==> config.mk <==
export PLATFORM = ihp-sg13g2
export DESIGN_NAME = kuz_dec_sched_flat
export DESIGN_NICKNAME = d
export VERILOG_FILES = /design/src/rtl/kuz_pkg.sv /design/src/rtl/kuz_dec_sched_if.sv /design/src/rtl/kuz_dec_sched.sv /design/src/flat_wrapper.sv
export SDC_FILE = /design/constraint.sdc
export NUM_CORES = 1
export LEC_CHECK = 0
export BUFFER_PORTS_ARGS = -buffer_cell sg13g2_buf_2
export CORE_ASPECT_RATIO = 1.1
export CORE_MARGIN = 22
export CORE_UTILIZATION = 33
export CTS_CLUSTER_SIZE = 4
export DETAILED_ROUTE_END_ITERATION = 10
export GPL_ROUTABILITY_DRIVEN = 0
export HOLD_SLACK_MARGIN = 0.12
export PLACE_DENSITY = 0.69
export SLEW_MARGIN = 20
export SYNTH_ARGS = -nofsm -noshare
export SYNTH_HDL_FRONTEND = slang
export SYNTH_SLANG_ARGS = --single-unit
==> constraint.sdc <==
create_clock -name clk -period 1.5 [get_ports clk]
set_input_delay 0.225 -clock clk [delete_from_list [all_inputs] [get_ports clk]]
set_output_delay 0.225 -clock clk [all_outputs]
set_load 0.01 [all_outputs]
==> src/rtl/kuz_pkg.sv <==
// rtl/kuz_pkg.sv - shared Kuznyechik types and scheduler state encoding
package kuz_pkg;

  typedef logic [127:0] block_t;
  typedef logic [3:0]   key_idx_t;

  localparam int KUZ_NROUNDS = 9;

  typedef enum logic [1:0] {
    IDLE = 2'd0,
    CALL = 2'd1,
    WAIT = 2'd2
  } state_t;

endpackage

==> src/rtl/kuz_dec_sched_if.sv <==
// rtl/kuz_dec_sched_if.sv - block, key-store and LS-inverse unit signals of the decrypt scheduler
interface kuz_dec_sched_if;
  import kuz_pkg::*;

  logic     in_valid;
  logic     in_ready;
  block_t   din;
  key_idx_t key_idx;
  block_t   key_data;
  logic     ls_valid;
  block_t   ls_din;
  logic     ls_ready;
  block_t   ls_dout;
  logic     out_valid;
  block_t   dout;
  logic     busy;

  modport master (
    input  in_valid, din, key_data, ls_ready, ls_dout,
    output in_ready, key_idx, ls_valid, ls_din, out_valid, dout, busy
  );

  modport slave (
    output in_valid, din, key_data, ls_ready, ls_dout,
    input  in_ready, key_idx, ls_valid, ls_din, out_valid, dout, busy
  );

endinterface

==> src/rtl/kuz_dec_sched.sv <==
// rtl/kuz_dec_sched.sv - round scheduler driving one shared LS-inverse unit for block decryption
module kuz_dec_sched
  import kuz_pkg::*;
#(
  parameter int NROUNDS = KUZ_NROUNDS,
  parameter int KEY_LAT = 1
) (
  input  logic             clk,
  input  logic             reset_n,
  kuz_dec_sched_if.master  bus
);

  localparam key_idx_t KEY_FIRST = key_idx_t'(NROUNDS);

  if (KEY_LAT != 1) begin : g_key_lat_check
    $error("kuz_dec_sched: only KEY_LAT == 1 is supported");
  end
  if (NROUNDS < 1 || NROUNDS > 15) begin : g_nrounds_check
    $error("kuz_dec_sched: NROUNDS must be in 1..15");
  end

  state_t   state;
  block_t   data_r;
  key_idx_t key_idx_r;
  logic     in_ready_r;
  logic     busy_r;
  logic     ls_valid_r;
  logic     out_valid_r;
  block_t   dout_r;

  // key_idx only moves at CALL exit and at block completion, so key_data
  // is settled long before WAIT consumes it.
  always_ff @(posedge clk or negedge reset_n) begin
    if (!reset_n) begin
      state       <= IDLE;
      data_r      <= '0;
      key_idx_r   <= KEY_FIRST;
      in_ready_r  <= 1'b1;
      busy_r      <= 1'b0;
      ls_valid_r  <= 1'b0;
      out_valid_r <= 1'b0;
      dout_r      <= '0;
    end else begin
      ls_valid_r  <= 1'b0;
      out_valid_r <= 1'b0;
      case (state)
        IDLE: begin
          if (bus.in_valid) begin
            data_r     <= bus.din;
            ls_valid_r <= 1'b1;
            in_ready_r <= 1'b0;
            busy_r     <= 1'b1;
            state      <= CALL;
          end
        end
        CALL: begin
          key_idx_r <= key_idx_r - key_idx_t'(1);
          state     <= WAIT;
        end
        WAIT: begin
          if (bus.ls_ready) begin
            if (key_idx_r != '0) begin
              data_r     <= bus.ls_dout;
              ls_valid_r <= 1'b1;
              state      <= CALL;
            end else begin
              dout_r      <= bus.ls_dout ^ bus.key_data;
              out_valid_r <= 1'b1;
              key_idx_r   <= KEY_FIRST;
              in_ready_r  <= 1'b1;
              busy_r      <= 1'b0;
              state       <= IDLE;
            end
          end
        end
        default: begin
          state      <= IDLE;
          key_idx_r  <= KEY_FIRST;
          in_ready_r <= 1'b1;
          busy_r     <= 1'b0;
        end
      endcase
    end
  end

  assign bus.in_ready  = in_ready_r;
  assign bus.busy      = busy_r;
  assign bus.key_idx   = key_idx_r;
  assign bus.ls_valid  = ls_valid_r;
  assign bus.ls_din    = (state == CALL) ? (data_r ^ bus.key_data) : '0;
  assign bus.out_valid = out_valid_r;
  assign bus.dout      = dout_r;

endmodule

==> src/flat_wrapper.sv <==
// flat-port wrapper written by rule: the top's interface ports become plain ports
module kuz_dec_sched_flat import kuz_pkg::*;
#(
  parameter int NROUNDS = KUZ_NROUNDS,
  parameter int KEY_LAT = 1
)
  (clk, reset_n, bus_in_valid, bus_din, bus_key_data, bus_ls_ready, bus_ls_dout, bus_in_ready, bus_key_idx, bus_ls_valid, bus_ls_din, bus_out_valid, bus_dout, bus_busy);
  kuz_dec_sched_if bus_i ();
  input  logic clk;
  input  logic reset_n;
  input wire logic [$bits(bus_i.in_valid)-1:0] bus_in_valid;
  input wire logic [$bits(bus_i.din)-1:0] bus_din;
  input wire logic [$bits(bus_i.key_data)-1:0] bus_key_data;
  input wire logic [$bits(bus_i.ls_ready)-1:0] bus_ls_ready;
  input wire logic [$bits(bus_i.ls_dout)-1:0] bus_ls_dout;
  output wire logic [$bits(bus_i.in_ready)-1:0] bus_in_ready;
  output wire logic [$bits(bus_i.key_idx)-1:0] bus_key_idx;
  output wire logic [$bits(bus_i.ls_valid)-1:0] bus_ls_valid;
  output wire logic [$bits(bus_i.ls_din)-1:0] bus_ls_din;
  output wire logic [$bits(bus_i.out_valid)-1:0] bus_out_valid;
  output wire logic [$bits(bus_i.dout)-1:0] bus_dout;
  output wire logic [$bits(bus_i.busy)-1:0] bus_busy;
  assign bus_i.in_valid = bus_in_valid;
  assign bus_i.din = bus_din;
  assign bus_i.key_data = bus_key_data;
  assign bus_i.ls_ready = bus_ls_ready;
  assign bus_i.ls_dout = bus_ls_dout;
  assign bus_in_ready = bus_i.in_ready;
  assign bus_key_idx = bus_i.key_idx;
  assign bus_ls_valid = bus_i.ls_valid;
  assign bus_ls_din = bus_i.ls_din;
  assign bus_out_valid = bus_i.out_valid;
  assign bus_dout = bus_i.dout;
  assign bus_busy = bus_i.busy;
  kuz_dec_sched #(.NROUNDS(NROUNDS), .KEY_LAT(KEY_LAT)) u_core (.clk(clk), .reset_n(reset_n), .bus(bus_i));
endmodule
# After elaboration in Yosys (flattened, before gate mapping)
# Cells that the tools add are included.
dict set report classes {
  n_lt_le_gt_ge 0
  bitwise_logic 5
  n_eq_ne 6
  div_mod_pow 0
  mux 27
  n_reduce_logical 8
  multipliers 0
  add_sub_neg 1
  shifts 0
}
# cell count
set op_table {}
lappend op_table {{$mux W128} 4}
lappend op_table {{$pmux W128 S2} 1}
lappend op_table {{$xor A128 B128 Y128} 2}
lappend op_table {{$mux W1} 13}
lappend op_table {{$pmux W4 S3} 1}
lappend op_table {{$mux W4} 2}
lappend op_table {{$reduce_and A4 Y1} 2}
lappend op_table {{$ne A2 B2 Y1 const B} 3}
lappend op_table {{$pmux W1 S3} 2}
lappend op_table {{$pmux W2 S3} 1}
lappend op_table {{$reduce_and A3 Y1} 2}
lappend op_table {{$mux W2} 2}
lappend op_table {{$reduce_bool A4 Y1} 1}
lappend op_table {{$sub A4 B1 Y4 const B} 1}
lappend op_table {{$not A1 Y1} 3}
lappend op_table {{$eq A2 B1 Y1 const B} 1}
lappend op_table {{$eq A2 B2 Y1 const B} 1}
lappend op_table {{$logic_not A2 Y1} 1}
lappend op_table {{$ne A2 B1 Y1 const B} 1}
lappend op_table {{$pmux W1 S2} 1}
lappend op_table {{$reduce_and A2 Y1} 1}
lappend op_table {{$reduce_bool A2 Y1} 1}
dict set report word_totals {
  ramBits 0
  wordCells 55
  rom_bits 0
  out_inout_bits 264
  latch_bits 0
  input_bits 388
  ff_bits 266
  n_memories 0
}

# Depth between registers and ports, before layout
# Gate-level depths: netlist of the first run.
dict set report logic_depth {
  word_depth 4
  depth_mapped 9
}

# Least setup slack after synthesis of the first run
# Ideal clock, no wire load.
dict set report synth_path {
  path_type {reg-to-reg}
  start {register u_core.state[1]}
  end {register u_core.data_r[75]}
  synth_period_minus_slack_ps 1126
  path_buffers 5
  arrival_ps 1004
  path_slack_ps 374
  required_time_ps 1378
  setup_ps 122
  stages_incl_launch_ff 10
  cell_sequence {dfrbpq_1 buf_8 nor2b_2 buf_4 and2_1 a22oi_1 buf_4 buf_16 buf_8 mux2_1}
}
dict set report synth_between {
  elab_chain_len 3
  word_cells_on_any_way 8
  classes_between {eq/ne: 4; mux: 1; reduce/logical: 3}
}
# item line_no
set synth_rtl {}
lappend synth_rtl {{start: declaration} kuz_dec_sched.sv:22} ;# state_t state;
lappend synth_rtl {{start signal: assignment} kuz_dec_sched.sv:35} ;# state <= IDLE;
lappend synth_rtl {{start signal: assignment} kuz_dec_sched.sv:53} ;# state <= CALL;
lappend synth_rtl {{start signal: assignment} kuz_dec_sched.sv:58} ;# state <= WAIT;
lappend synth_rtl {{$eq A2 B2 Y1 / $logic_not A2 Y1 (equally long branches)} kuz_dec_sched.sv:46} ;# case (state)
lappend synth_rtl {{$ne A2 B1 Y1 (no line), or another cell as far along} -}
lappend synth_rtl {{$reduce_and A4 Y1 (no line)} -}
lappend synth_rtl {{end signal: assignment} kuz_dec_sched.sv:49} ;# data_r <= bus.din;
lappend synth_rtl {{end signal: assignment} kuz_dec_sched.sv:63} ;# data_r <= bus.ls_dout;
lappend synth_rtl {{end: declaration} kuz_dec_sched.sv:23} ;# block_t data_r;
# Parallel ways exist; a longest one is shown, timed or not.
# A chain may end at the register's enable or synchronous reset.

# Final worst setup path of the first run
dict set report layout_path {
  start {register u_core.state[1]}
  end {output bus_ls_din[2]}
}
dict set report layout_between {
  elab_chain_len 2
}
# item line_no
set layout_rtl {}
lappend layout_rtl {{$eq A2 B1 Y1} kuz_dec_sched.sv:90} ;# assign bus.ls_din = (state == CALL) ? (data_r ^ bus.key_data) : '0;
lappend layout_rtl {{$mux W128} kuz_dec_sched.sv:90}
lappend layout_rtl {{end: declaration} flat_wrapper.sv:19} ;# output wire logic [$bits(bus_i.ls_din)-1:0] bus_ls_din;
# No other way between the ends.

==> flow_summary.ini, run 1 <==
[sta]
rsz0062_at_grt = true
tightest_slew_ps = 279
slew_viol_final = 0
worst_hold_slack_ps = 169
hold_viol = 0
finClkSkew_ps = 23.0
min_period_ps = 1460
setup_viol = 0
drv_fanout = 1
relSlewSlack = 0.889
finalCritPeriodShare = 0.973
timing.fmax_mhz = 685

[grt]
antenna_found_initial = 1
track_usage = 0.0957
grt_overflow = 0
grt_pass1_wl_mm = 113
grt_pass1_vias = 13874
grt_max_degree = 17

[pwr]
leakage_uw = 2.73
ir_drop_mv = 17.5
p_int_uw = 30800
power_frac_seq = 0.391
p_comb_frac = 0.305
netSwitchingFraction = 0.255
p_sw_uw = 10600
p_per_area_nw_per_um2 = 980
power_frac_clock = 0.304

[min_path]
hold_depth = 3
worstHoldStart = bus_ls_dout[15]
hp-class = input port to flop

[floorplanning]
die_w_um = 312
dieArea_um2 = 105000
core-area_um2 = 77800
tapCellCount = 0
dieHeight_um = 338
ioPinCount = 652
start_util = 0.334
rows = 77

[route]
detail_route.wl_per_cell_um = 36.2
metal2_length_mm = 48.1
drtIter0Drc = 953
wl_mm = 88.5
dr_wl_metal3_mm = 36.3
drc = 0
ant_nets = 0
wl_metal4_mm = 4.07
viasPerCell = 5.81
dr.pass1.iters = 5
route.vias.total = 14211

[clocking]
cts_buffers = 84
h-tree-depth = 4
cts_max_path_buffers = 3
cts_tree = built
cts_root_buffer = buf_16
clock_sinks = 266
clkLatencyLatePin_ps = 340
path_clk_slew_ps = 20

[place]
io_buffer_count = 651
place_hpwl_mm = 63.0

[finish]
diodes = 0
final_nets = 2822
filler_cell_count = 3814
area_delta_synth_final_pct = 62.2
drive_gt1_frac = 0.356
fin_util = 0.542

[setup_path]
worstPathArrival_ps = 1230
start_kind = flop
crit_start = u_core.state[1]$_DFFE_PN0P_
cp.required_ps = 1270
endpoint_kind = primary output
critical_path_class = flop to primary output
ff2ff_path_depth = 8
crit_fanout = 8
r2r-start = u_core.bus.key_idx[0]$_DFFE_PN1P_

[synth]
ys_ff_latch = 266
yosys_warnings = 1
avgSynthCellArea_um2 = 20.3
netlist_instances = 1280
synth_top_area_frac = 0.501
synth_area_leaders = dfrbpq_1 (50%), mux2_1 (18%), xnor2_1 (14%), o21ai_1 (4.7%), nand2_1 (3.8%)
yosys-top-cells-count = dfrbpq_1 (266), mux2_1 (256), xnor2_1 (256), nand2_1 (136), o21ai_1 (136)
syn_area_um2 = 26000
yosysMostFrequentCell = dfrbpq_1
yosys.area.top_type = dfrbpq_1
synthDistinctLibCells = 22
synthesis.nets = 1668
synth_seq_area_share = 0.501
synth_flop_cell = dfrbpq_1

[status]
status = complete, but fails checks
violations = max-fanout violations

[flow_run]
cap_violations = 0
[power groups by stage]
stage	sequential (uW)	clock [uW]	combinational, uW
floorplan	16000	0	6520
global placement	16000	0	11000
detailed placement	16100	0	11200
CTS	16100	12600	11700
global route	16400	13000	13500
finish	16100	12600	12600
[cells by family (layout without fill, tap and decap cells)]
family                 after synthesis  count (layout)  share of synthesized area
XOR/XNOR                           256             256                      0.143
flip-flops                         266             266                      0.501
AND/OR/NAND/NOR                    276             276                     0.0779
multiplexers                       256             256                      0.179
AO/OA/AOI/OAI                      142             142                     0.0498
buffers and inverters               84            1250                     0.0496
[critical path, cell delays in order (launching register included)]
cell and delay (ps):
dfrbpq_2 210, inv_4 50, nand2_2 70, buf_4 150, buf_2 160, nor2_1 130, buf_2 130
[metrics by stage]
step	worst slack, ps	std cells	TNS (ps)	instance area [um^2]	total power [uW]
6_report	40.2	2446	0	42200	41300
5_1_grt	-114	2446	-2260	42200	42800
3_5_place_dp	-133	2042	-5190	32500	27200
2_1_floorplan	374	1280	0	26000	22500
3_3_place_gp	-107	2041	-4890	32500	27000
4_1_cts	1.49	2298	0	39500	40300
[registers in the layout, indices dropped and copies added, names as in the netlist]
| register | count |
|---|---|
| u_core.bus.dout | 128 |
| u_core.data_r | 128 |
| u_core.bus.key_idx | 4 |
| u_core.state | 2 |
| u_core.bus.busy | 1 |
| u_core.bus.in_ready | 1 |
| u_core.bus.ls_valid | 1 |
| u_core.bus.out_valid | 1 |
[worst paths after layout]
path / endpoint / slack, ps
worst max-delay path: bus_ls_din[2] / 40
worst min-delay path: u_core.bus.dout[15]$_DFFE_PN0P_ / 170
worst max register to register: u_core.data_r[94]$_DFFE_PN0P_ / 50
worst min register to register: u_core.bus.dout[115]$_DFFE_PN0P_ / 280
max in group asynchronous: u_core.data_r[12]$_DFFE_PN0P_ / 730
min in group asynchronous: u_core.data_r[67]$_DFFE_PN0P_ / 390
[area by class of cell]
| class | instances | area, um^2 | area share |
|---|---|---|---|
| repair buffers | 1144 | 12900 | 0.306 |
| clock inverters | 1 | 7.26 | 0.000172 |
| multi-input cells | 930 | 11800 | 0.280 |
| inverters | 8 | 49.0 | 0.00116 |
| clock buffers | 97 | 4400 | 0.104 |
| flip-flops and latches | 266 | 13000 | 0.309 |
[routing by layer]
layer   global-route usage  share of wire
Metal5                   0        0.00028
Metal2               0.242           0.54
Metal4             0.00180          0.046
Metal3               0.149           0.41
[what timing repair did]
action,CTS,global route
hold endpoints to repair,84,95
setup buffers,1,5
hold buffers,157,143
pin swaps,1,1
resized for setup,10,67
setup endpoints to repair,210,161
[layout by cell type (no fill, tap or decap), types with 2 or more instances in the layout]
cell / synthesis / layout
nor2b_2: 1 / 3
buf_8: 2 / 22
dfrbpq_1: 266 / 264
nand2_1: 136 / 135
mux2_1: 256 / 256
o21ai_1: 136 / 136
buf_2: 23 / 689
dfrbpq_2: 0 / 2
and2_1: 2 / 2
buf_4: 33 / 24
xnor2_1: 256 / 256
buf_16: 10 / 99
nor2_1: 130 / 102
a21oi_1: 4 / 4
inv_1: 8 / 7
buf_1: 8 / 107
nor2_2: 0 / 28
dlygate4sd3_1: 0 / 300
Power figures use the tool's default switching activity.
==> run 2, diff against run 1 <==
==> constraint.sdc (replaced) <==
create_clock -name clk -period 1.5 [get_ports clk]
set_input_delay 0.225 -clock clk [delete_from_list [all_inputs] [get_ports clk]]
set_output_delay 0.225 -clock clk [all_outputs]
set_load 0.05 [all_outputs]
==> run 2 against run 1 <==
Compared with the run above:
- the flow still finishes with violations (max-fanout violations)
- register-to-register slack worse by 20 ps
- global-route usage is 0.13 points higher
- power is 14% higher
- cell count is 2.1% lower
- fmax is 0.72% lower
- clock skew is 4.5 ps higher
- critical path depth stayed put
- hold slack worse by 19 ps
- wire length hardly changed
- setup slack worse by 11 ps
- critical path type is now flop to flop
- final area is 1.4% higher
- highest routed layer unchanged
==> flow_summary.ini, run 2 (same netlist as run 1, synthesis figures left out) <==
[finish]
fin_cells = 2395
design_area_um2 = 42800
area_delta_synth_final_pct = 64.5
filler_cell_count = 3718
fin_util = 0.550
diodes = 0
final_cell_mix = buf_2 (594), dfrbpq_1 (264), xnor2_1 (256), mux2_1 (256), dlygate4sd3_1 (246)
final_common_cell = buf_2
drive_gt1_frac = 0.383
final_nets = 2771

[route]
viasPerCell = 5.91
drtIter0Drc = 857
wl_mm = 88.4
dr.pass1.iters = 5
drc = 0
route.vias.total = 14145
detail_route.wl_per_cell_um = 36.9
ant_nets = 0

[grt]
grt_overflow = 0
antenna_found_initial = 1
grt_pass1_wl_mm = 115
track_usage = 0.0971
grt_pass1_vias = 14067
grt_max_degree = 17

[sta]
min_period_ps = 1470
drv_fanout = 1
hold_viol = 0
tightest_slew_ps = 318
tns_ps = 0
finClkSkew_ps = 27.5
finalCritPeriodShare = 0.980
setup_slack_ps = 29.5
timing.fmax_mhz = 680
rsz0062_at_grt = true
slew_viol_final = 0
relSlewSlack = 0.873
setup_viol = 0

[clocking]
clkLatencyLatePin_ps = 330
clock_sinks = 266
cts_tree = built
h-tree-depth = 4
cts_max_path_buffers = 3
path_clk_slew_ps = 20
cts_buffers = 84
cts_root_buffer = buf_16

[flow_run]
cap_violations = 0

[place]
place_hpwl_mm = 63.2
post-place-ws_ps = 85.7
place_area_um2 = 32400
dp.cells = 2042
io_buffer_count = 651

[setup_path]
crit_fanout = 8
cp.required_ps = 1710
start_kind = flop
endpoint_kind = flop
worstPathArrival_ps = 1680
critical_path_class = flop to flop

[pwr]
ir_drop_mv = 26.8
p_per_area_nw_per_um2 = 1100
leakage_uw = 2.74

[floorplanning]
rows = 77
ioPinCount = 652
dieArea_um2 = 105000
core-area_um2 = 77800
start_util = 0.334
tapCellCount = 0
die_w_um = 312
dieHeight_um = 338

[status]
status = complete, but fails checks
violations = max-fanout violations

[min_path]
hp-class = input port to flop
==> run 2: cell types whose count changed in the layout (fill, tap and decap cells not counted), sizes merged <==
cell and delta:
buf +3, dlygate4sd3 -54
==> run 2: critical path: stages (launching register included) <==
cell and delay (ps):
dfrbpq_2 220, nor2b_2 160, buf_8 130, buf_2 160
mux2_1 190, dlygate4sd3_1 380, mux2_1 110
==> run 2: area by class of cell <==
cell class / count / area [um^2] / area share
inverter: 8 / 49.0 / 0.00115
sequential: 266 / 13000 / 0.305
multi-input combinational: 930 / 12000 / 0.280
clock buffer: 97 / 4400 / 0.103
clock inverter: 1 / 7.26 / 0.000170
timing repair buffer: 1093 / 13300 / 0.311
==> run 2: through the flow <==
step                hold slack, ps  power, uW
floorplan                      274      26800
global placement               271      31400
detailed placement             275      31600
CTS                            120      45600
global route                   120      48700
finish                         151      47100
==> run 2: worst paths after layout <==
check / start / slack (ps) / endpoint / depth (start not counted)
setup / recovery: u_core.state[1]$_DFFE_PN0P_ / 30 / u_core.data_r[54]$_DFFE_PN0P_ / 6
hold / removal: bus_ls_dout[19] / 150 / u_core.bus.dout[19]$_DFFE_PN0P_ / 3
setup reg to reg: u_core.state[1]$_DFFE_PN0P_ / 30 / u_core.data_r[54]$_DFFE_PN0P_ / 6
hold reg to reg: u_core.bus.dout[127]$_DFFE_PN0P_ / 280 / u_core.bus.dout[127]$_DFFE_PN0P_ / 2
max in group asynchronous: reset_n / 530 / u_core.bus.dout[1]$_DFFE_PN0P_ / 4
min in group asynchronous: reset_n / 380 / u_core.data_r[101]$_DFFE_PN0P_ / 2
==> run 2: routing by layer <==
layer | track usage | up-vias | wire length (um)
Metal2 | 0.240 | 6889 | 48100
Metal4 | 0.00536 | 2 | 4220
Metal3 | 0.152 | 535 | 36200
Metal5 | 0 | - | 14
Metal1 | - | 6719 | -
==> run 2: timing repair <==
item,4_1_cts,5_1_grt
endpoints found under the hold margin,63,77
hold buffers,122,124
gates resized for setup,186,124
setup buffers,0,9
pin swaps,1,23
setup endpoints to repair,128,137
==> run 2: where the power goes <==
part	total (uW)	switching, uW	internal, uW
Sequential	16100	1520	14600
Clock	12500	3190	9340
Combinational	18500	10400	8080
==> run 3, diff against run 2 <==
--- a/config.mk
+++ b/config.mk
@@ -5,7 +5,10 @@
 export SDC_FILE = /design/constraint.sdc
 export NUM_CORES = 1
 export LEC_CHECK = 0
+export ABC_CLOCK_PERIOD_IN_PS = 1500
 export BUFFER_PORTS_ARGS = -buffer_cell sg13g2_buf_2
+export CELL_PAD_IN_SITES_DETAIL_PLACEMENT = 1
+export CELL_PAD_IN_SITES_GLOBAL_PLACEMENT = 1
 export CORE_ASPECT_RATIO = 1.1
 export CORE_MARGIN = 22
 export CORE_UTILIZATION = 33
@@ -13,7 +16,7 @@
 export DETAILED_ROUTE_END_ITERATION = 10
 export GPL_ROUTABILITY_DRIVEN = 0
 export HOLD_SLACK_MARGIN = 0.12
-export PLACE_DENSITY = 0.69
+export PLACE_DENSITY = 0.81
 export SLEW_MARGIN = 20
 export SYNTH_ARGS = -nofsm -noshare
 export SYNTH_HDL_FRONTEND = slang
==> run 3 against run 2 <==
Compared with the run above:
- the run still ends with max-fanout violations unresolved
- global-route usage rose by 1.6 points
- wire length rose by 9.1%
- via count fell by 2.6%
- critical path type is now flop to primary output
- setup slack improved by 53 ps
- cell count fell by 6.8%
- sequential power barely moved
- highest routed layer is now Metal4
- register-to-register slack improved by 60 ps
- hold slack got worse by 0.51 ps
- clock skew fell by 20 ps
==> flow_summary.ini, run 3 (same netlist as run 1, synthesis figures left out) <==
[pwr]
design_power_total_uw = 47500
ir_drop_mv = 14.3
p_per_area_nw_per_um2 = 1180
leakage_uw = 2.56

[setup_path]
endpoint_kind = primary output
cp.required_ps = 1270
ff2ff_path_depth = 8
start_kind = flop
critical_path_class = flop to primary output
worstPathArrival_ps = 1190
crit_fanout = 8

[route]
dr.pass1.iters = 4
viasPerCell = 6.17
drtIter0Drc = 843
route.vias.total = 13784
wl_mm = 96.5
drc = 0
detail_route.wl_per_cell_um = 43.2
ant_nets = 0

[clocking]
path_clk_slew_ps = 20
clkLatencyLatePin_ps = 320
clock_sinks = 266
h-tree-depth = 4
cts_buffers = 84
cts_max_path_buffers = 3
cts_tree = built
cts_root_buffer = buf_16

[finish]
fin_cells = 2233
drive_gt1_frac = 0.421
diodes = 0
final_cell_mix = buf_2 (589), dfrbpq_1 (264), xnor2_1 (256), mux2_1 (256), o21ai_1 (136)
final_nets = 2609
area_delta_synth_final_pct = 55.1
fin_util = 0.518
final_common_cell = buf_2

[sta]
drv_fanout = 1
tns_ps = 0
hold_viol = 0
setup_viol = 0
slew_viol_final = 0
relSlewSlack = 0.893
finClkSkew_ps = 7.34
tightest_slew_ps = 268
finalCritPeriodShare = 0.945
timing.fmax_mhz = 706
min_period_ps = 1420

[place]
place_hpwl_mm = 69.6
dp.cells = 2040
io_buffer_count = 651

[grt]
grt_overflow = 0
grt_pass1_wl_mm = 132
track_usage = 0.113
grt_max_degree = 17
grt_pass1_vias = 14445
antenna_found_initial = 0

[floorplanning]
dieArea_um2 = 105000
tapCellCount = 0
dieHeight_um = 338
rows = 77
ioPinCount = 652
start_util = 0.334
die_w_um = 312
core-area_um2 = 77800

[status]
status = complete, but fails checks
violations = max-fanout violations

[flow_run]
cap_violations = 0

[min_path]
hold_depth = 3
hp-class = input port to flop
-- run 3: cell types whose count changed in the layout (fill, tap and decap cells not counted), sizes merged --
cell         previous run  this run
buf                   944       943
dlygate4sd3           246        85
-- run 3: worst max-delay path, stage by stage, from the launching register on --
cell and delay [ps]:
dfrbpq_2 200, inv_4 40, nand2_2 80, buf_8 110, buf_4 100, buf_2 110
nor2_1 90, buf_4 150
-- run 3: repair_timing --
action / in CTS / in global routing
resized for setup: 225 / 106
setup endpoints to repair: 159 / 146
pin swaps: 3 / 9
hold buffers: 79 / 6
setup buffers: 1 / 9
endpoints found under the hold margin: 50 / 6
-- run 3: worst paths after layout --
check / slack [ps] / end / from
max: 80 / bus_ls_din[2] / u_core.state[1]$_DFFE_PN0P_
min: 150 / u_core.bus.dout[7]$_DFFE_PN0P_ / bus_key_data[7]
max reg2reg: 90 / u_core.data_r[121]$_DFFE_PN0P_ / u_core.bus.key_idx[2]$_DFFE_PN0P_
min reg2reg: 280 / u_core.bus.dout[12]$_DFFE_PN0P_ / u_core.bus.dout[12]$_DFFE_PN0P_
max in group asynchronous: 700 / u_core.bus.dout[63]$_DFFE_PN0P_ / reset_n
min in group asynchronous: 340 / u_core.bus.dout[60]$_DFFE_PN0P_ / reset_n
-- run 3: routing by layer --
metal / track usage / vias to the layer above / wire length (um)
Metal1: - / 6378 / -
Metal2: 0.300 / 7016 / 54800
Metal3: 0.164 / 390 / 38800
Metal4: 0.00196 / 0 / 2910
Metal5: 0 / - / 0
-- run 3: stage by stage --
step | setup WS [ps] | cell area (um^2) | hold slack, ps
after floorplan | 223 | 26000 | 274
after global placement | -2.21 | 32500 | 271
after detailed placement | -42.4 | 32500 | 275
after CTS | -28.3 | 39500 | 121
after global routing | -34.0 | 40300 | 121
final | 82.8 | 40300 | 150
-- run 3: layout make-up --
class / instances / area (um^2)
Clock buffer: 97 / 4400
Clock inverter: 1 / 7.26
Fill cell: 4823 / 37500
Inverter: 8 / 49.0
Multi-Input combinational cell: 930 / 12000
Sequential cell: 266 / 13000
Timing Repair Buffer: 931 / 10800
-- run 3: power breakdown --
group / internal (uW) / switching (uW)
logic: 7890 / 10800
registers: 14600 / 1580
clock network: 9350 / 3280
total: 31800 / 15700
